`src/rtl/vend_pkg.sv`:
```
// Shared types for the multi-item vending controller: FSM state encoding,
// coin codes and the coin code to value mapping.
package vend_pkg;

    localparam int COIN_VAL_W = 8;

    typedef enum logic [2:0] {
        S_IDLE    = 3'd0,
        S_SELECT  = 3'd1,
        S_RECEIVE = 3'd2,
        S_COMPARE = 3'd3,
        S_VEND    = 3'd4,
        S_RETURN  = 3'd5
    } vend_state_e;

    localparam logic [1:0] COIN_5  = 2'b00;
    localparam logic [1:0] COIN_10 = 2'b01;
    localparam logic [1:0] COIN_20 = 2'b10;
    localparam logic [1:0] COIN_50 = 2'b11;

    function automatic logic [COIN_VAL_W-1:0] coin_value(input logic [1:0] code);
        logic [COIN_VAL_W-1:0] v;
        case (code)
            COIN_5:  v = COIN_VAL_W'(5);
            COIN_10: v = COIN_VAL_W'(10);
            COIN_20: v = COIN_VAL_W'(20);
            default: v = COIN_VAL_W'(50);
        endcase
        return v;
    endfunction

endpackage

```
`src/rtl/vend_ctrl_multi_if.sv`:
```
// Request/response bundle of the vending controller.
// Restock ports exist only when VEND_STOCK_EN is defined.
interface vend_ctrl_multi_if #(
    parameter int IW      = 2,
    parameter int MONEY_W = 8
);
    logic               start;
    logic               cancel;
    logic               continue_buy;
    logic               done_money;
    logic               item_valid;
    logic [IW-1:0]      item_in;
    logic               coin_valid;
    logic [1:0]         coin_code;
`ifdef VEND_STOCK_EN
    logic               restock_valid;
    logic [IW-1:0]      restock_item;
`endif
    logic [2:0]         state;
    logic [MONEY_W-1:0] credit;
    logic [MONEY_W-1:0] price;
    logic               vend_valid;
    logic [IW-1:0]      vend_item;
    logic               change_valid;
    logic [MONEY_W-1:0] change_amt;
    logic               end_trans;
    logic               coin_reject;
    logic               insufficient;
    logic               sold_out;

`ifdef VEND_STOCK_EN
    modport master (
        output start, cancel, continue_buy, done_money,
        output item_valid, item_in, coin_valid, coin_code,
        output restock_valid, restock_item,
        input  state, credit, price, vend_valid, vend_item,
        input  change_valid, change_amt, end_trans,
        input  coin_reject, insufficient, sold_out
    );
    modport slave (
        input  start, cancel, continue_buy, done_money,
        input  item_valid, item_in, coin_valid, coin_code,
        input  restock_valid, restock_item,
        output state, credit, price, vend_valid, vend_item,
        output change_valid, change_amt, end_trans,
        output coin_reject, insufficient, sold_out
    );
`else
    modport master (
        output start, cancel, continue_buy, done_money,
        output item_valid, item_in, coin_valid, coin_code,
        input  state, credit, price, vend_valid, vend_item,
        input  change_valid, change_amt, end_trans,
        input  coin_reject, insufficient, sold_out
    );
    modport slave (
        input  start, cancel, continue_buy, done_money,
        input  item_valid, item_in, coin_valid, coin_code,
        output state, credit, price, vend_valid, vend_item,
        output change_valid, change_amt, end_trans,
        output coin_reject, insufficient, sold_out
    );
`endif

endinterface

```
`src/rtl/vend_stock.sv`:
```
// Per-item stock counters: decrement on dispense, restock to full scale.
module vend_stock #(
    parameter int N_ITEMS    = 4,
    parameter int IW         = 2,
    parameter int STOCK_W    = 4,
    parameter int INIT_STOCK = 7
) (
    input  logic          clk,
    input  logic          reset_n,
    input  logic          dec_valid,
    input  logic [IW-1:0] dec_item,
    input  logic          restock_valid,
    input  logic [IW-1:0] restock_item,
    input  logic [IW-1:0] query_item,
    output logic          in_stock
);

    logic [STOCK_W-1:0] cnt_q [N_ITEMS];

    // Restock wins over a same-cycle dispense of the same item
    always_ff @(posedge clk) begin
        if (!reset_n) begin
            for (int i = 0; i < N_ITEMS; i++)
                cnt_q[i] <= STOCK_W'(INIT_STOCK);
        end else begin
            for (int i = 0; i < N_ITEMS; i++) begin
                if (restock_valid && restock_item == IW'(i))
                    cnt_q[i] <= '1;
                else if (dec_valid && dec_item == IW'(i) && cnt_q[i] != '0)
                    cnt_q[i] <= cnt_q[i] - STOCK_W'(1);
            end
        end
    end

    assign in_stock = (cnt_q[query_item] != '0);

endmodule

```
`src/rtl/vend_ctrl_multi.sv`:
```
// Multi-item vending controller: select, pay, compare, vend, return change.
// Define VEND_STOCK_EN to add per-item stock tracking and restock ports.
module vend_ctrl_multi
    import vend_pkg::*;
#(
    parameter int N_ITEMS    = 4,
    parameter int IW         = $clog2(N_ITEMS),
    parameter int MONEY_W    = 8,
    parameter int MAX_CREDIT = 200,
    parameter logic [N_ITEMS*MONEY_W-1:0] PRICE_TABLE =
        {8'd60, 8'd15, 8'd40, 8'd25},
    parameter int STOCK_W    = 4,
    parameter int INIT_STOCK = 7
) (
    input logic clk,
    input logic reset_n,
    vend_ctrl_multi_if.slave bus
);

    vend_state_e        st_q, st_d;
    logic [MONEY_W-1:0] credit_q, credit_d;
    logic [MONEY_W-1:0] price_q, price_d;
    logic [MONEY_W-1:0] change_q, change_d;
    logic [IW-1:0]      item_q, item_d;
    logic [IW-1:0]      vitem_q, vitem_d;
    logic [MONEY_W:0]   sum;
    logic               in_stock;
    logic               item_ok;
    logic               coin_rej;
    logic               insuff;
    logic               sold;

    assign item_ok = (32'(bus.item_in) < N_ITEMS);

`ifdef VEND_STOCK_EN
    vend_stock #(
        .N_ITEMS   (N_ITEMS),
        .IW        (IW),
        .STOCK_W   (STOCK_W),
        .INIT_STOCK(INIT_STOCK)
    ) u_stock (
        .clk          (clk),
        .reset_n      (reset_n),
        .dec_valid    (st_q == S_VEND),
        .dec_item     (item_q),
        .restock_valid(bus.restock_valid),
        .restock_item (bus.restock_item),
        .query_item   (bus.item_in),
        .in_stock     (in_stock)
    );
`else
    logic unused_stock_cfg;
    assign unused_stock_cfg = ^{STOCK_W[0], INIT_STOCK[0]};
    assign in_stock = 1'b1;
`endif

    always_ff @(posedge clk) begin
        if (!reset_n) begin
            st_q     <= S_IDLE;
            credit_q <= '0;
            price_q  <= '0;
            change_q <= '0;
            item_q   <= '0;
            vitem_q  <= '0;
        end else begin
            st_q     <= st_d;
            credit_q <= credit_d;
            price_q  <= price_d;
            change_q <= change_d;
            item_q   <= item_d;
            vitem_q  <= vitem_d;
        end
    end

    always_comb begin
        st_d     = st_q;
        credit_d = credit_q;
        price_d  = price_q;
        change_d = change_q;
        item_d   = item_q;
        vitem_d  = vitem_q;
        coin_rej = 1'b0;
        insuff   = 1'b0;
        sold     = 1'b0;
        sum      = {1'b0, credit_q}
                 + (MONEY_W+1)'(coin_value(bus.coin_code));
        case (st_q)
            S_IDLE: begin
                if (bus.start) st_d = S_SELECT;
            end
            S_SELECT: begin
                if (bus.cancel) begin
                    st_d = S_IDLE;
                end else if (bus.item_valid && item_ok) begin
                    if (in_stock) begin
                        item_d  = bus.item_in;
                        price_d = PRICE_TABLE[int'(bus.item_in)*MONEY_W +: MONEY_W];
                        st_d    = S_RECEIVE;
                    end else begin
                        sold = 1'b1;
                    end
                end
            end
            S_RECEIVE: begin
                if (bus.coin_valid) begin
                    if (sum > (MONEY_W+1)'(MAX_CREDIT))
                        coin_rej = 1'b1;
                    else
                        credit_d = sum[MONEY_W-1:0];
                end
                // Refund includes a coin accepted in the cancel cycle
                if (bus.cancel) begin
                    change_d = credit_d;
                    st_d     = S_RETURN;
                end else if (bus.done_money) begin
                    st_d = S_COMPARE;
                end
            end
            S_COMPARE: begin
                if (bus.cancel) begin
                    change_d = credit_q;
                    st_d     = S_RETURN;
                end else if (credit_q >= price_q) begin
                    vitem_d = item_q;
                    st_d    = S_VEND;
                end else begin
                    insuff = 1'b1;
                    st_d   = S_RECEIVE;
                end
            end
            S_VEND: begin
                change_d = credit_q - price_q;
                st_d     = S_RETURN;
            end
            S_RETURN: begin
                credit_d = '0;
                st_d     = bus.continue_buy ? S_SELECT : S_IDLE;
            end
            default: st_d = S_IDLE;
        endcase
    end

    assign bus.state        = st_q;
    assign bus.credit       = credit_q;
    assign bus.price        = price_q;
    assign bus.vend_valid   = (st_q == S_VEND);
    assign bus.vend_item    = vitem_q;
    assign bus.change_valid = (st_q == S_RETURN);
    assign bus.change_amt   = change_q;
    assign bus.end_trans    = (st_q == S_RETURN);
    assign bus.coin_reject  = coin_rej;
    assign bus.insufficient = insuff;
    assign bus.sold_out     = sold;

endmodule

```
`src/flat_wrapper.sv`:
```
// flat-port wrapper written by rule: the top's interface ports become plain ports
module vend_ctrl_multi_flat import vend_pkg::*;
#(
    parameter int N_ITEMS    = 4,
    parameter int IW         = $clog2(N_ITEMS),
    parameter int MONEY_W    = 8,
    parameter int MAX_CREDIT = 200,
    parameter logic [N_ITEMS*MONEY_W-1:0] PRICE_TABLE =
        {8'd60, 8'd15, 8'd40, 8'd25},
    parameter int STOCK_W    = 4,
    parameter int INIT_STOCK = 7
)
  (clk, reset_n, bus_start, bus_cancel, bus_continue_buy, bus_done_money, bus_item_valid, bus_item_in, bus_coin_valid, bus_coin_code, bus_state, bus_credit, bus_price, bus_vend_valid, bus_vend_item, bus_change_valid, bus_change_amt, bus_end_trans, bus_coin_reject, bus_insufficient, bus_sold_out);
  vend_ctrl_multi_if #(.IW(IW), .MONEY_W(MONEY_W)) bus_i ();
  input logic clk;
  input logic reset_n;
  input wire logic [$bits(bus_i.start)-1:0] bus_start;
  input wire logic [$bits(bus_i.cancel)-1:0] bus_cancel;
  input wire logic [$bits(bus_i.continue_buy)-1:0] bus_continue_buy;
  input wire logic [$bits(bus_i.done_money)-1:0] bus_done_money;
  input wire logic [$bits(bus_i.item_valid)-1:0] bus_item_valid;
  input wire logic [$bits(bus_i.item_in)-1:0] bus_item_in;
  input wire logic [$bits(bus_i.coin_valid)-1:0] bus_coin_valid;
  input wire logic [$bits(bus_i.coin_code)-1:0] bus_coin_code;
  output wire logic [$bits(bus_i.state)-1:0] bus_state;
  output wire logic [$bits(bus_i.credit)-1:0] bus_credit;
  output wire logic [$bits(bus_i.price)-1:0] bus_price;
  output wire logic [$bits(bus_i.vend_valid)-1:0] bus_vend_valid;
  output wire logic [$bits(bus_i.vend_item)-1:0] bus_vend_item;
  output wire logic [$bits(bus_i.change_valid)-1:0] bus_change_valid;
  output wire logic [$bits(bus_i.change_amt)-1:0] bus_change_amt;
  output wire logic [$bits(bus_i.end_trans)-1:0] bus_end_trans;
  output wire logic [$bits(bus_i.coin_reject)-1:0] bus_coin_reject;
  output wire logic [$bits(bus_i.insufficient)-1:0] bus_insufficient;
  output wire logic [$bits(bus_i.sold_out)-1:0] bus_sold_out;
  assign bus_i.start = bus_start;
  assign bus_i.cancel = bus_cancel;
  assign bus_i.continue_buy = bus_continue_buy;
  assign bus_i.done_money = bus_done_money;
  assign bus_i.item_valid = bus_item_valid;
  assign bus_i.item_in = bus_item_in;
  assign bus_i.coin_valid = bus_coin_valid;
  assign bus_i.coin_code = bus_coin_code;
  assign bus_state = bus_i.state;
  assign bus_credit = bus_i.credit;
  assign bus_price = bus_i.price;
  assign bus_vend_valid = bus_i.vend_valid;
  assign bus_vend_item = bus_i.vend_item;
  assign bus_change_valid = bus_i.change_valid;
  assign bus_change_amt = bus_i.change_amt;
  assign bus_end_trans = bus_i.end_trans;
  assign bus_coin_reject = bus_i.coin_reject;
  assign bus_insufficient = bus_i.insufficient;
  assign bus_sold_out = bus_i.sold_out;
  vend_ctrl_multi #(.N_ITEMS(N_ITEMS), .IW(IW), .MONEY_W(MONEY_W), .MAX_CREDIT(MAX_CREDIT), .PRICE_TABLE(PRICE_TABLE), .STOCK_W(STOCK_W), .INIT_STOCK(INIT_STOCK)) u_core (.clk(clk), .reset_n(reset_n), .bus(bus_i));
endmodule
```
`config.mk`:
```
export PLATFORM = ihp-sg13g2
export DESIGN_NAME = vend_ctrl_multi_flat
export DESIGN_NICKNAME = d
export VERILOG_FILES = /design/src/rtl/vend_pkg.sv /design/src/rtl/vend_ctrl_multi_if.sv /design/src/rtl/vend_stock.sv /design/src/rtl/vend_ctrl_multi.sv /design/src/flat_wrapper.sv
export SDC_FILE = /design/constraint.sdc
export NUM_CORES = 1
export LEC_CHECK = 0
export BUFFER_PORTS_ARGS = -buffer_cell sg13g2_buf_2
export CAP_MARGIN = 20
export CORE_MARGIN = 35
export CORE_UTILIZATION = 25
export DETAILED_ROUTE_END_ITERATION = 8
export PLACE_DENSITY = 0.48
export SLEW_MARGIN = 25
export SYNTH_ARGS = -nofsm -noshare
export SYNTH_HDL_FRONTEND = slang
export SYNTH_SLANG_ARGS = --single-unit
export TNS_END_PERCENT = 10
```
`constraint.sdc`:
```
create_clock -name clk -period 3.46 [get_ports clk]
set_input_delay 0.346 -clock clk [delete_from_list [all_inputs] [get_ports clk]]
set_output_delay 0.346 -clock clk [all_outputs]
set_load 0.005 [all_outputs]
```
`ihp-sg13g2_excerpts/config.mk`:
```
# Excerpt of ihp-sg13g2/config.mk
# A value set with ?= is a default, which the design's own settings replace.
export DONT_USE_CELLS += \
sg13g2_lgcp_1 \
sg13g2_sighold \
sg13g2_slgcp_1 \
sg13g2_dfrbp_2
export MIN_ROUTING_LAYER    ?= Metal2
export MAX_ROUTING_LAYER    ?= Metal5
```
`ihp-sg13g2_excerpts/tech.lef`:
```
# Excerpt of ihp-sg13g2/lef/sg13g2_tech.lef
LAYER Metal1
  TYPE ROUTING ;
  DIRECTION HORIZONTAL ;
  PITCH 0.42 ;
  WIDTH 0.16 ;
END Metal1
LAYER Metal2
  TYPE ROUTING ;
  DIRECTION VERTICAL ;
  PITCH 0.48 ;
  WIDTH 0.20 ;
END Metal2
LAYER Metal3
  TYPE ROUTING ;
  DIRECTION HORIZONTAL ;
  PITCH 0.42 ;
  WIDTH 0.20 ;
END Metal3
LAYER Metal4
  TYPE ROUTING ;
  DIRECTION VERTICAL ;
  PITCH 0.48 ;
  WIDTH 0.20 ;
END Metal4
LAYER Metal5
  TYPE ROUTING ;
  DIRECTION HORIZONTAL ;
  PITCH 0.42 ;
  WIDTH 0.20 ;
END Metal5
# Excerpt of ihp-sg13g2/lef/sg13g2_stdcell.lef
SITE CoreSite
  CLASS CORE ;
  SIZE 0.48 BY 3.78 ;
END CoreSite
```
`ihp-sg13g2_excerpts/setRC.tcl`:
```
# Excerpt of ihp-sg13g2/setRC.tcl
# Resistance in kohm and capacitance in pF, per um of wire. Final timing uses extracted values instead.
set_layer_rc -layer Metal2 -resistance 2.53519E-03 -capacitance 1.69121E-04
set_layer_rc -layer Metal3 -resistance 1.54329E-03 -capacitance 1.82832E-04
set_layer_rc -layer Metal4 -resistance 6.31424E-04 -capacitance 1.66454E-04
set_layer_rc -layer Metal5 -resistance 6.84051E-04 -capacitance 8.57431E-05
set_wire_rc -signal -resistance 2.07259E-03 -capacitance 1.73072E-04
set_wire_rc -clock -resistance 2.48603E-03 -capacitance 1.44812E-04
```
`ihp-sg13g2_excerpts/cells.lib`:
```
/* An excerpt, not the whole library; the values are those that the flow read. It holds, for a
   selection of cell families, the type with the most total area after synthesis of the first run.
   Some cells of the worst setup path after synthesis of the first run are included. Some of that
   path's arcs have their delay table, with only the index points near the path's slews and loads.
   Of an arc's conditions, only those that set its delay on the path are kept. Further tables are
   examples, with their first few index points only. Other cells, attributes and tables are omitted.
   */
/* ihp-sg13g2/lib/sg13g2_stdcell_typ_1p20V_25C.lib */
library (sg13g2_stdcell_typ_1p20V_25C) {
  delay_model : table_lookup;
  capacitive_load_unit (1,pf);
  leakage_power_unit : "1pW";
  time_unit : "1ns";
  voltage_unit : "1V";
  nom_temperature : 25;
  nom_voltage : 1.2;
  operating_conditions (sg13g2_stdcell_typ_1p20V_25C) {
    process : 1;
    temperature : 25;
    voltage : 1.2;
  }
  lu_table_template (TIMING_DELAY_7x7ds1) {
    variable_1 : input_net_transition;
    variable_2 : total_output_net_capacitance;
  }
  power_lut_template (passive_POWER_7x1ds1) {
    variable_1 : input_transition_time;
  }
  cell (sg13g2_a21oi_1) {
    area : 9.072;
    cell_leakage_power : 114.477;
    pin (Y) {
      direction : "output";
      function : "!((A1*A2)+B1)";
      max_capacitance : 0.3;
    }
    pin (A1) {
      direction : "input";
      capacitance : 0.00301392;
    }
    pin (A2) {
      direction : "input";
      capacitance : 0.00304949;
    }
    pin (B1) {
      direction : "input";
      capacitance : 0.00287829;
    }
  }
  cell (sg13g2_a22oi_1) {
    area : 10.8486;
    pin (Y) {
      direction : "output";
      function : "!((A1*A2)+(B1*B2))";
      max_capacitance : 0.3;
      timing () {
        related_pin : "A1";
        timing_sense : negative_unate;
        timing_type : combinational;
        when : "(A2 * B1)";
        cell_rise (TIMING_DELAY_7x7ds1) {
          index_1 ("0.0186, 0.0966");
          index_2 ("0.001, 0.0234");
          values ( \
            "0.0540753, 0.18555", \
            "0.082028, 0.218856" \
          );
        }
      }
    }
    pin (A1) {
      direction : "input";
      capacitance : 0.00310361;
    }
    pin (A2) {
      direction : "input";
      capacitance : 0.00309569;
    }
    pin (B1) {
      direction : "input";
      capacitance : 0.00303787;
    }
    pin (B2) {
      direction : "input";
      capacitance : 0.00301539;
    }
  }
  cell (sg13g2_buf_2) {
    area : 9.072;
    pin (X) {
      direction : "output";
      function : "A";
      max_capacitance : 0.6;
      timing () {
        related_pin : "A";
        timing_sense : positive_unate;
        timing_type : combinational;
        cell_rise (TIMING_DELAY_7x7ds1) {
          index_1 ("0.0186, 0.0966");
          index_2 ("0.001, 0.0468");
          values ( \
            "0.0560683, 0.126202", \
            "0.0935084, 0.164723" \
          );
        }
      }
    }
    pin (A) {
      direction : "input";
      capacitance : 0.00261926;
    }
  }
  cell (sg13g2_dfrbpq_1) {
    area : 48.9888;
    cell_leakage_power : 510.516;
    pin (Q) {
      direction : "output";
      function : "IQ";
      max_capacitance : 0.3;
    }
    pin (CLK) {
      direction : "input";
      capacitance : 0.00276968;
      internal_power () {
        rise_power (passive_POWER_7x1ds1) {
          index_1 ("0.0186, 0.0966");
          values ( \
            "0.0110468, 0.0106605" \
          );
        }
      }
    }
    pin (D) {
      direction : "input";
      capacitance : 0.00141962;
    }
    pin (RESET_B) {
      direction : "input";
      capacitance : 0.00508666;
    }
    ff (IQ,IQN) {
      clear : "RESET_B'";
      clocked_on : "CLK";
      next_state : "D";
    }
  }
  cell (sg13g2_mux2_1) {
    area : 18.144;
    pin (X) {
      direction : "output";
      function : "(!S*A0)+(S*A1)";
      max_capacitance : 0.3;
      timing () {
        related_pin : "S";
        timing_sense : negative_unate;
        timing_type : combinational;
        when : "(A0 * !A1)";
        cell_fall (TIMING_DELAY_7x7ds1) {
          index_1 ("0.174, 0.3294");
          index_2 ("0.001, 0.0234");
          values ( \
            "0.193266, 0.259153", \
            "0.223782, 0.289763" \
          );
        }
      }
    }
    pin (A0) {
      direction : "input";
      capacitance : 0.00278055;
    }
    pin (A1) {
      direction : "input";
      capacitance : 0.00288461;
    }
    pin (S) {
      direction : "input";
      capacitance : 0.00505031;
    }
  }
  cell (sg13g2_nand2_1) {
    area : 7.2576;
    pin (Y) {
      direction : "output";
      function : "!(A*B)";
      max_capacitance : 0.3;
      timing () {
        related_pin : "B";
        timing_sense : negative_unate;
        timing_type : combinational;
        cell_rise (TIMING_DELAY_7x7ds1) {
          index_1 ("0.0186, 0.0966, 0.174");
          index_2 ("0.001, 0.0234, 0.039");
          values ( \
            "0.0264791, 0.090237, 0.133536", \
            "0.0522366, 0.133473, 0.178013", \
            "0.0659379, 0.1681, 0.217453" \
          );
        }
      }
    }
    pin (A) {
      direction : "input";
      capacitance : 0.00288593;
    }
    pin (B) {
      direction : "input";
      capacitance : 0.00297812;
    }
  }
  cell (sg13g2_nand4_1) {
    area : 10.8864;
    pin (Y) {
      direction : "output";
      function : "!(A*B*C*D)";
      max_capacitance : 0.3;
      timing () {
        related_pin : "C";
        timing_sense : negative_unate;
        timing_type : combinational;
        cell_fall (TIMING_DELAY_7x7ds1) {
          index_1 ("0.0186, 0.0966");
          index_2 ("0.001, 0.0234, 0.039");
          values ( \
            "0.0791897, 0.257114, 0.379621", \
            "0.10484, 0.287102, 0.410026" \
          );
        }
      }
    }
    pin (A) {
      direction : "input";
      capacitance : 0.00287103;
    }
    pin (B) {
      direction : "input";
      capacitance : 0.00301034;
    }
    pin (C) {
      direction : "input";
      capacitance : 0.00302907;
    }
    pin (D) {
      direction : "input";
      capacitance : 0.00299934;
    }
  }
  cell (sg13g2_nor4_1) {
    area : 10.8864;
    pin (Y) {
      direction : "output";
      function : "!(A+B+C+D)";
      max_capacitance : 0.3;
      timing () {
        related_pin : "C";
        timing_sense : negative_unate;
        timing_type : combinational;
        cell_rise (TIMING_DELAY_7x7ds1) {
          index_1 ("0.0186, 0.0966");
          index_2 ("0.001, 0.0234");
          values ( \
            "0.0976314, 0.364548", \
            "0.121566, 0.390387" \
          );
        }
      }
    }
    pin (A) {
      direction : "input";
      capacitance : 0.00298675;
    }
    pin (B) {
      direction : "input";
      capacitance : 0.003003;
    }
    pin (C) {
      direction : "input";
      capacitance : 0.00297233;
    }
    pin (D) {
      direction : "input";
      capacitance : 0.00283259;
    }
  }
  cell (sg13g2_o21ai_1) {
    area : 9.072;
    cell_leakage_power : 126.64;
    pin (Y) {
      direction : "output";
      function : "!((A1+A2)*B1)";
      max_capacitance : 0.3;
      timing () {
        related_pin : "B1";
        timing_sense : negative_unate;
        timing_type : combinational;
        when : "(!A1 * A2)";
        cell_rise (TIMING_DELAY_7x7ds1) {
          index_1 ("0.0186, 0.0966");
          index_2 ("0.001, 0.0234, 0.039");
          values ( \
            "0.0262113, 0.103863, 0.156151", \
            "0.049992, 0.147256, 0.200681" \
          );
        }
      }
    }
    pin (A1) {
      direction : "input";
      capacitance : 0.00337155;
    }
    pin (A2) {
      direction : "input";
      capacitance : 0.0033406;
    }
    pin (B1) {
      direction : "input";
      capacitance : 0.00320963;
    }
  }
}
```
The excerpt's cells in the synthesized netlist of the first run
- instances and area (library cell ; count ; total area (um2)):
    dfrbpq_1 ; 27 ; 1322.7
    o21ai_1 ; 33 ; 299.4
    a21oi_1 ; 31 ; 281.2
    nand2_1 ; 29 ; 210.5
    a22oi_1 ; 12 ; 130.2
    nand4_1 ; 7 ; 76.2
    mux2_1 ; 3 ; 54.4
    buf_2 ; 4 ; 36.3
    nor4_1 ; 3 ; 32.7
    types not in the excerpt (24) ; 205 ; 1975.9
    all cells ; 354 ; 4419.4

Slew, load and delay along the worst setup path after synthesis of the first run
Ideal clock, no wire load.
- path kind: input to register
- arrival at the input port: 0.3460 ns
- arc by arc (library cell ; timing arc ; edge in and out ; input slew (ns) ; fanout ; load capacitance (pF) ; arc delay (ns) ; arrival at the output (ns)):
    buf_2 ; A->X ; fall->fall ; 0.0000 ; 10 ; 0.0278 ; 0.0882 ; 0.4342
    nand2_1 ; B->Y ; fall->rise ; 0.0541 ; 3 ; 0.0090 ; 0.0639 ; 0.4981
    a21o_1 ; A2->X ; rise->rise ; 0.0559 ; 3 ; 0.0088 ; 0.1252 ; 0.6234
    nand4_1 ; C->Y ; rise->fall ; 0.0509 ; 1 ; 0.0031 ; 0.1069 ; 0.7302
    a22oi_1 ; A1->Y ; fall->rise ; 0.0894 ; 1 ; 0.0027 ; 0.0896 ; 0.8198
    buf_2 ; A->X ; rise->rise ; 0.0703 ; 10 ; 0.0284 ; 0.1232 ; 0.9430
    a221oi_1 ; B1->Y ; rise->fall ; 0.0694 ; 1 ; 0.0030 ; 0.0751 ; 1.0182
    nor4_1 ; C->Y ; fall->rise ; 0.0771 ; 3 ; 0.0117 ; 0.2440 ; 1.2622
    mux2_1 ; S->X ; rise->fall ; 0.2563 ; 1 ; 0.0031 ; 0.2157 ; 1.4778
    o21ai_1 ; B1->Y ; fall->rise ; 0.0365 ; 1 ; 0.0014 ; 0.0332 ; 1.5110
- data arrival time: 1.5110 ns
- data required time: 3.3308 ns
- slack: 1.8198 ns

==> flow_metrics.env, run 1 <==
export IMPL_dr_first_iter_drc_count=118
export IMPL_n_fill_cell=1195
export IMPL_io_buffers=43
export IMPL_worstPathMaxFanout=8
export IMPL_power_density_nw_per_um2=210
export IMPL_crit_path_end_kind="output port"
export IMPL_cp_arrival_ns=1.81
export IMPL_power_uw=1060
export IMPL_grt_remaining_overflow=0
export IMPL_path_clk_slew_ns=0.05
export IMPL_root_buffer="buf_4"
export IMPL_rsz0062_at_grt="no"
export IMPL_first_global_vias=2766
export IMPL_die_h_um=203
export IMPL_syn_area_um2=4420
export IMPL_insertion_delay_ns=0.20
export IMPL_finalSetupViolations=0
export IMPL_fp_dieW_um=203
export IMPL_synth_top_area_cell="dfrbpq_1"
export IMPL_hold_path_class="flip-flop to flip-flop"
export IMPL_synth_area_leaders="dfrbpq_1 30%, o21ai_1 6.8%, a21oi_1 6.4%"
export IMPL_synth_most_common_cell="nor2_1"
export IMPL_core_area_um2=17000
export IMPL_synth_ff_type="dfrbpq_1"
export IMPL_ys_ff_latch=27
export IMPL_holdBufCountCts=0
export IMPL_cts_inserted_buffers=5
export IMPL_period_share=0.623
export IMPL_cts_tree="done"
export IMPL_cts_resized=0
export IMPL_synth_distinct_cells=33
export IMPL_fin_nets=446
export IMPL_hold_violations=0
export IMPL_yosysSeqAreaShare=0.299
export IMPL_grt_usage=0.0378
export IMPL_fin_tns_setup_ns=0
export IMPL_worstPathRequired_ns=3.11
export IMPL_yosys_warnings=1
export IMPL_skew_ns=0.00443
export IMPL_final_core_util=0.296
export IMPL_min_period_ns=2.15
export IMPL_leakagePower_uw=0.758
export IMPL_dpl_hpwl_um=9730
export IMPL_final_layout_size_suffix_gt1_frac=0.118
export IMPL_wire_per_inst_um=27.0
export IMPL_ios=47
export IMPL_drt_total_wl_um=11700
export IMPL_initial_utilization=0.260
export IMPL_final_cell_area_um2=5030
export IMPL_max_slew_margin_rel=0.855
export IMPL_num_rows=34
export IMPL_tightest_slew_ns=0.365
export IMPL_dp_cells=427
export IMPL_fanout_violations=0
export IMPL_yosys_top_cells_count="36 x nor2_1, 33 x o21ai_1, 31 x a21oi_1, 29 x nand2_1, 27 x dfrbpq_1"
export IMPL_first_pass_iters=4
export IMPL_syn_to_final_growth_pct=13.9
export IMPL_grt_max_degree=9
export IMPL_drv_slew=0
export IMPL_grt_pass1_wl_um=18400
export IMPL_stdcell_count=433
export IMPL_grt_antenna_before_repair=0
export IMPL_yosysTopAreaCellShare=0.299
export IMPL_vias=2645
export IMPL_h_tree_depth=2
export IMPL_max_cap_violations=0
export IMPL_cts_max_path_buffers=2
export IMPL_dieArea_um2=41200
export IMPL_place_area_um2=4960
export IMPL_synth_area_per_cell_um2=12.5
export IMPL_tapCellCount=0
export IMPL_place_congestion=0.498
export IMPL_postCtsSetupRepairBufs=0
export IMPL_max_freq_mhz=464
export IMPL_vdd_ir_drop_max_uv=2060
export IMPL_route_detailed_drc=0
export IMPL_viasPerCell=6.11
export IMPL_crit_type="flip-flop to output port"
export IMPL_outcome="completed"
export IMPL_clock_sinks=27
export IMPL_start_kind="flip-flop"
export IMPL_antenna_left=0
export IMPL_synthCells=354
export IMPL_num_antenna_cells=0
==> metal layers <==
layer	share of wire	global-route usage	vias up	wire, µm
Metal4	0.018	0	0	214
Metal5	0	0	-	0
Metal2	0.53	0.0947	1188	6260
Metal1	-	-	1398	-
Metal3	0.45	0.0599	59	5220
==> worst paths after layout <==
check / end / depth (start not counted) / from / slack, ns
worst min-delay path: u_core.bus.change_amt[6]$_SDFFE_PN0P_ / 2 / u_core.bus.change_amt[6]$_SDFFE_PN0P_ / 0.31
worst max register to register: u_core.bus.change_amt[5]$_SDFFE_PN0P_ / 10 / u_core.bus.credit[1]$_SDFFE_PN0P_ / 1.44
worst min register to register: u_core.bus.change_amt[6]$_SDFFE_PN0P_ / 2 / u_core.bus.change_amt[6]$_SDFFE_PN0P_ / 0.31
worst max-delay path: bus_coin_reject / 10 / u_core.bus.credit[1]$_SDFFE_PN0P_ / 1.31
==> power by group <==
| part | internal (µW) | total [µW] | switching, µW |
|---|---|---|---|
| clock network | 54.5 | 127 | 71.3 |
| logic | 163 | 414 | 251 |
| registers | 480 | 517 | 36.6 |
==> flip-flops by register name, summed over array words and instances, names as in the netlist <==
signal / cells
u_core.bus.credit: 8
u_core.bus.price: 5
u_core.bus.state: 3
u_core.bus.vend_item: 2
u_core.item_q: 1
u_core.bus.change_amt: 8
==> layout by cell type (no fill, tap or decap), drive strengths merged <==
| master | n |
|---|---|
| a21o | 10 |
| a21oi | 32 |
| a221oi | 14 |
| a22oi | 12 |
| and2 | 14 |
| and3 | 5 |
| and4 | 1 |
| buf | 73 |
| dfrbpq | 27 |
| inv | 16 |
| mux2 | 3 |
| nand2 | 29 |
| nand2b | 20 |
| nand3 | 21 |
| nand3b | 5 |
| nand4 | 7 |
| nor2 | 36 |
| nor2b | 15 |
| nor3 | 13 |
| nor4 | 3 |
| o21ai | 33 |
| or2 | 5 |
| or3 | 1 |
| tiehi | 27 |
| tielo | 3 |
| xnor2 | 5 |
| xor2 | 3 |
==> worst max-delay path: stages, from the launching register on <==
cell and delay [ns]:
dfrbpq_1 0.26, buf_1 0.19, buf_1 0.15, nand3_1 0.13, a21oi_1 0.13, a221oi_1 0.11
a22oi_1 0.23, and2_1 0.16, a21o_1 0.11, a21oi_1 0.06, buf_2 0.09
==> kinds of logic (layout without fill, tap and decap cells) <==
kind of cell,Yosys count,after routing,share of synthesized area
AO/OA/AOI/OAI,101,101,0.239
XOR/XNOR,8,8,0.0263
buffers and inverters,38,89,0.0727
flip-flops,27,27,0.299
multiplexers,3,3,0.0123
other,2,30,0.00328
AND/OR/NAND/NOR,175,175,0.347
==> cell type report <==
class                      instances  area, µm²  share of cell area
clock buffer                       5       72.6              0.0144
tie                               30        218              0.0432
inverter                          15       83.5              0.0166
clock inverter                     1       5.44             0.00108
sequential                        27       1320               0.263
timing repair buffer              68        572               0.114
multi-input combinational        287       2760               0.548
==> stage by stage <==
step                      hold slack, ns  worst slack (ns)
after floorplan                    0.275              1.82
after global placement             0.291              1.32
after detailed placement           0.295              1.35
after CTS                          0.294              1.26
after global routing               0.299              1.11
final                              0.307              1.31
Note: power is estimated with default switching activity, not from simulation.
==> run 2: changes to the inputs <==
Settings changed: ABC_AREA set to 1, PLACE_DENSITY 0.48 to 0.51.
Clock period 3.46 ns to 1.9 ns, I/O delays scaled along.
==> run 2 against run 1 <==
Against the previous run:
- synthesized cell count is 22% lower
- flip-flop and latch count stayed put
- register-to-register slack worse by 1.1 ns
- clock skew is 0.00099 ns higher
- critical path depth stayed put
- combinational power is 68% higher
- worst setup slack worse by 1.2 ns
- largest power group unchanged
==> flow_metrics.env, run 2 <==
export IMPL_outcome="completed"
export IMPL_crit_path_cell_trace="xor2_1 -> nand3_1 -> nand2_2 -> nand2_2 -> a21oi_1 -> nand2_1 -> nor2b_2 -> buf_1 -> nor3_1 -> buf_2"
export IMPL_sw_frac_of_total=0.323
export IMPL_tapCellCount=0
export IMPL_final_cell_area_um2=4220
export IMPL_dp_cells=351
export IMPL_num_rows=30
export IMPL_grt_antenna_before_repair=0
export IMPL_cts_max_path_buffers=2
export IMPL_hold_violations=0
export IMPL_fanout_violations=0
export IMPL_stdcell_count=359
export IMPL_worst_path_most_repeated_cell="nand2_2"
export IMPL_vias=1945
export IMPL_cp_arrival_ns=1.56
export IMPL_reg2regPathDepth=13
export IMPL_ys_ff_latch=27
export IMPL_dieArea_um2=35500
export IMPL_h_tree_depth=2
export IMPL_viasPerCell=5.42
export IMPL_final_layout_size_suffix_gt1_frac=0.220
export IMPL_fp_dieW_um=188
export IMPL_p_sw_uw=622
export IMPL_syn_to_final_growth_pct=20.5
export IMPL_seqPwrFrac=0.523
export IMPL_crit_type="flip-flop to output port"
export IMPL_max_cap_violations=0
export IMPL_max_slew_margin_rel=0.845
export IMPL_grt_remaining_overflow=0
export IMPL_worstPathMaxFanout=8
export IMPL_period_share=0.919
export IMPL_critPathCapture="bus_coin_reject"
export IMPL_power_density_nw_per_um2=456
export IMPL_reg2reg_from="u_core.bus.credit[3]$_SDFFE_PN0P_"
export IMPL_fin_hold_ws_ns=0.192
export IMPL_n_fill_cell=947
export IMPL_clkPwrFrac=0.116
export IMPL_ios=47
export IMPL_synthCells=277
export IMPL_start_kind="flip-flop"
export IMPL_final_core_util=0.315
export IMPL_wire_per_inst_um=25.5
export IMPL_yosys_top_cells_count="35 x nand2_1, 35 x nor2_1, 33 x a21oi_1, 30 x inv_1, 27 x dfrbpq_1"
export IMPL_leakagePower_uw=0.579
export IMPL_synth_area_per_cell_um2=12.6
export IMPL_layout_commonest_cell="buf_2"
export IMPL_skew_ns=0.00542
export IMPL_cts_tree="done"
export IMPL_crit_family="simple AND/OR/NAND/NOR gates"
export IMPL_syn_area_um2=3500
export IMPL_dr_first_iter_drc_count=75
export IMPL_synth_top_area_cell="dfrbpq_1"
export IMPL_hold_path_class="input port to flip-flop"
export IMPL_insertion_delay_ns=0.20
export IMPL_holdBufCountCts=0
export IMPL_dpl_hpwl_um=7660
export IMPL_mostFrequentLayoutCells="44 x buf_2, 35 x nor2_1, 34 x nand2_1, 33 x a21oi_1, 31 x inv_1"
export IMPL_pwr_share_comb=0.361
export IMPL_antenna_left=0
export IMPL_yosysTopAreaCellShare=0.378
export IMPL_r2r_slack_ns=0.32
export IMPL_first_pass_iters=4
export IMPL_reg2reg_to="u_core.bus.credit[2]$_SDFFE_PN0P_"
export IMPL_num_antenna_cells=0
export IMPL_startpoint="u_core.bus.credit[4]$_SDFFE_PN0P_"
export IMPL_cp_num_buf_inv=2
export IMPL_path_clk_slew_ns=0.05
export IMPL_grt_pass1_wl_um=13900
export IMPL_grt_max_degree=9
export IMPL_place_congestion=0.493
export IMPL_first_global_vias=2102
export IMPL_cpMaxStageDelayCell="dfrbpq_1"
export IMPL_synth_ff_type="dfrbpq_1"
export IMPL_synth_distinct_cells=28
export IMPL_place_area_um2=4120
export IMPL_crit_path_end_kind="output port"
export IMPL_tightest_slew_ns=0.388
export IMPL_yosys_warnings=1
export IMPL_vdd_ir_drop_max_uv=6070
export IMPL_drt_total_wl_um=9160
export IMPL_route_detailed_drc=0
export IMPL_fin_nets=372
export IMPL_p_int_uw=1300
export IMPL_initial_utilization=0.261
export IMPL_root_buffer="buf_4"
export IMPL_min_period_ns=1.75
export IMPL_min_from="reset_n"
export IMPL_clock_sinks=27
export IMPL_cts_inserted_buffers=5
export IMPL_rsz0062_at_grt="yes"
export IMPL_yosysSeqAreaShare=0.378
export IMPL_die_h_um=188
export IMPL_finalSetupViolations=0
export IMPL_synth_area_leaders="dfrbpq_1 38%, a21oi_1 8.6%, nand2_1 7.3%"
export IMPL_max_freq_mhz=573
export IMPL_max_stage_delay_ns=0.30
export IMPL_io_buffers=43
export IMPL_drv_slew=0
export IMPL_grt_usage=0.0344
export IMPL_worstPathRequired_ns=1.71
export IMPL_core_area_um2=13400
export IMPL_crit_cells=10
## run 2: cell count changes after synthesis, sizes merged, moves of 14 or more
| cell | previous run | this run |
|---|---|---|
| and2 | 14 | 0 |
| buf | 23 | 7 |
| inv | 15 | 35 |
| nand2 | 29 | 46 |
| nand2b | 20 | 6 |
| o21ai | 33 | 14 |
## run 2: tightest hold or removal path, delay by kind of cell
family                 cells  cell delay [ns]
buffers and inverters      1             0.09
and+or+nand+nor            1             0.05
AOI/OAI and AO/OA          1             0.03
## run 2: stage by stage
stage	power (µW)	setup WS [ns]	setup TNS, ns
floorplan	1420	0.478	0
global placement	1700	0.297	0
detailed placement	1700	0.290	0
CTS	1930	0.0545	0
global route	2070	-0.0284	-0.0284
finish	1920	0.154	0
## run 2: worst min path at each step
stage,endpoint,cells past startpoint
2_1_floorplan,u_core.bus.state[1]$_SDFFE_PN0P_,2
3_3_place_gp,u_core.bus.vend_item[0]$_SDFFE_PN0P_,2
3_5_place_dp,u_core.bus.vend_item[1]$_SDFFE_PN0P_,2
4_1_cts,u_core.bus.state[1]$_SDFFE_PN0P_,3
5_1_grt,u_core.bus.price[2]$_SDFFE_PN0P_,3
6_report,u_core.bus.state[1]$_SDFFE_PN0P_,3
## run 2: kinds of logic (layout without fill, tap and decap cells)
logic type             Yosys count  count (layout)  share of synthesized area
flip-flops                      27              27                      0.378
XOR/XNOR                        13              13                     0.0539
other                            2              30                    0.00415
AO/OA/AOI/OAI                   56              56                      0.157
AND/OR/NAND/NOR                137             137                      0.334
buffers and inverters           42              96                     0.0726
## run 2: final cells by class
| type | count | area [µm²] | share of cell area |
|---|---|---|---|
| clock buffer | 5 | 72.6 | 0.0172 |
| clock inverter | 1 | 5.44 | 0.00129 |
| inverter | 35 | 203 | 0.0482 |
| multi-input combinational | 206 | 1910 | 0.454 |
| sequential | 27 | 1330 | 0.315 |
| tie | 30 | 218 | 0.0516 |
| timing repair buffer | 55 | 479 | 0.114 |
## run 2: repair_timing
action | in CTS | in global routing
setup buffers | 0 | 2
setup endpoints to repair | 0 | 2
resized for setup | 0 | 3
## run 2: routing by layer
metal	vias to the layer above	global-route usage	routed length (µm)
Metal1	1064	-	-
Metal2	861	0.0755	4590
Metal3	20	0.0630	4490
Metal4	0	0	74
Metal5	-	0	0
## run 2: power groups by stage
stage / logic [µW] / registers, µW / clock network, µW
5_1_grt: 792 / 1020 / 260
6_report: 694 / 1000 / 223
2_1_floorplan: 421 / 1000 / 0
3_5_place_dp: 682 / 1020 / 0
4_1_cts: 686 / 1010 / 242
3_3_place_gp: 681 / 1020 / 0
==> run 3: changes to the inputs <==
Settings changed: CELL_PAD_IN_SITES_DETAIL_PLACEMENT set to 1, CELL_PAD_IN_SITES_GLOBAL_PLACEMENT set to 2, PLACE_DENSITY 0.51 to 0.73.
==> run 3 against run 2 <==
Against the previous run:
- non-clock buffer count stayed put
- critical path depth is 2 higher
- register-to-register slack got worse by 0.07 ns
- maximum frequency up 1.6%
- first-iteration DRC count down 13%
- final area about the same
- sequential power about the same
- wire length rose by 3.8%
- via count grew 0.15%
- core utilization about the same
- clock power is 3% higher
- worst setup slack better by 0.027 ns
- largest cell class unchanged
==> flow_metrics.env, run 3 (same netlist as run 2, synthesis figures left out) <==
export IMPL_vias=1948
export IMPL_first_global_vias=2146
export IMPL_grt_remaining_overflow=0
export IMPL_finalSetupViolations=0
export IMPL_drt_total_wl_um=9510
export IMPL_max_cap_violations=0
export IMPL_stdcell_count=359
export IMPL_tapCellCount=0
export IMPL_fin_nets=372
export IMPL_drv_slew=0
export IMPL_grt_usage=0.0362
export IMPL_crit_type="flip-flop to output port"
export IMPL_fin_tns_setup_ns=0
export IMPL_cts_inserted_buffers=5
export IMPL_holdBufCountCts=0
export IMPL_final_cell_area_um2=4220
export IMPL_num_antenna_cells=0
export IMPL_vdd_ir_drop_max_uv=4890
export IMPL_cp_arrival_ns=1.53
export IMPL_leakagePower_uw=0.549
export IMPL_dpl_hpwl_um=8110
export IMPL_ios=47
export IMPL_core_area_um2=13400
export IMPL_rsz0062_at_grt="yes"
export IMPL_initial_utilization=0.261
export IMPL_hold_path_class="input port to flip-flop"
export IMPL_wire_per_inst_um=26.5
export IMPL_cp_num_buf_inv=2
export IMPL_skew_ns=0.00472
export IMPL_power_density_nw_per_um2=455
export IMPL_crit_family="simple AND/OR/NAND/NOR gates"
export IMPL_syn_to_final_growth_pct=20.5
export IMPL_grt_max_degree=9
export IMPL_min_period_ns=1.72
export IMPL_viasPerCell=5.43
export IMPL_fanout_violations=0
export IMPL_layout_commonest_cell="buf_2"
export IMPL_first_pass_iters=4
export IMPL_worst_path_most_repeated_cell="nor2_1"
export IMPL_hold_violations=0
export IMPL_grt_pass1_wl_um=14800
export IMPL_cpMaxStageDelayCell="dfrbpq_2"
export IMPL_tightest_slew_ns=0.382
export IMPL_max_stage_delay_ns=0.24
export IMPL_worstPathRequired_ns=1.71
export IMPL_path_clk_slew_ns=0.05
export IMPL_final_core_util=0.315
export IMPL_route_detailed_drc=0
export IMPL_dp_cells=353
export IMPL_mostFrequentLayoutCells="43 x buf_2, 35 x nor2_1, 34 x nand2_1, 33 x a21oi_1, 31 x inv_1"
export IMPL_dr_first_iter_drc_count=65
export IMPL_worstPathMaxFanout=6
export IMPL_max_slew_margin_rel=0.848
export IMPL_insertion_delay_ns=0.20
export IMPL_place_area_um2=4130
export IMPL_root_buffer="buf_4"
export IMPL_h_tree_depth=2
export IMPL_num_rows=30
export IMPL_io_buffers=43
export IMPL_cts_tree="done"
export IMPL_grt_antenna_before_repair=0
export IMPL_dieArea_um2=35500
export IMPL_crit_path_end_kind="output port"
export IMPL_postCtsSetupRepairBufs=0
export IMPL_fp_dieW_um=188
export IMPL_die_h_um=188
export IMPL_outcome="completed"
export IMPL_antenna_left=0
export IMPL_start_kind="flip-flop"
export IMPL_clock_sinks=27
export IMPL_period_share=0.905
export IMPL_max_freq_mhz=582
export IMPL_crit_path_cell_trace="inv_2 -> nor2_1 -> nor2_1 -> a21oi_1 -> nand3_1 -> nand2_2 -> xor2_1 -> nor2_2 -> nor2_1 -> nor2b_2 -> nor3_1 -> buf_2"
export IMPL_place_congestion=0.509
export IMPL_final_layout_size_suffix_gt1_frac=0.223
export IMPL_cts_max_path_buffers=2
==> run 3: worst register-to-register path, stage by stage, from the launching register on <==
cell	delay, ns
dfrbpq_2	0.24
inv_2	0.08
nor2_1	0.08
nor2_1	0.05
a21oi_1	0.10
nand3_1	0.11
nand2_2	0.06
xor2_1	0.10
nor2_2	0.07
nor2_1	0.05
nor2b_2	0.11
nand2_2	0.19
nand2_2	0.07
nand3_1	0.12
a21oi_1	0.10
==> run 3: path summary, 6_finish.rpt <==
check / to / cells after the start / slack (ns) / start
worst max register to register: u_core.bus.change_amt[5]$_SDFFE_PN0P_ / 14 / 0.25 / u_core.bus.credit[2]$_SDFFE_PN0P_
worst min-delay path: u_core.bus.price[4]$_SDFFE_PN0P_ / 3 / 0.18 / reset_n
worst max-delay path: bus_coin_reject / 12 / 0.18 / u_core.bus.credit[2]$_SDFFE_PN0P_
worst min register to register: u_core.bus.vend_item[0]$_SDFFE_PN0P_ / 2 / 0.31 / u_core.bus.vend_item[0]$_SDFFE_PN0P_
==> run 3: metrics by stage <==
| stage | setup slack [ns] | total power (µW) | hold WS, ns |
|---|---|---|---|
| final | 0.181 | 1920 | 0.180 |
| after global routing | -0.00819 | 2080 | 0.171 |
| after CTS | 0.0490 | 1950 | 0.170 |
| after detailed placement | 0.211 | 1720 | 0.306 |
| after global placement | 0.240 | 1710 | 0.298 |
| after floorplan | 0.478 | 1420 | 0.276 |
==> run 3: area by class of cell <==
type | count | area [µm²]
multi-input cells | 206 | 1910
clock buffers | 5 | 72.6
tie cells | 30 | 218
flip-flops and latches | 27 | 1330
clock inverters | 1 | 5.44
fillers | 1046 | 9170
repair buffers | 55 | 477
inverters | 35 | 203
==> run 3: power by group <==
part	switching [µW]	internal, µW
logic	427	260
registers	68.8	933
clock network	129	99.3
==> run 3: what timing repair did <==
| item | 4_1_cts | 5_1_grt |
|---|---|---|
| setup endpoints to repair | 0 | 3 |
| hold endpoints to repair | 0 | 0 |
| gates resized for setup | 0 | 5 |
==> run 3: metal layers <==
layer / up-vias / wire length, µm / GRT usage / share of wire
Metal5: - / 0 / 0 / 0
Metal4: 0 / 34 / 0 / 0.0036
Metal3: 4 / 4530 / 0.0629 / 0.48
Metal2: 880 / 4940 / 0.0838 / 0.52
Metal1: 1064 / - / - / -
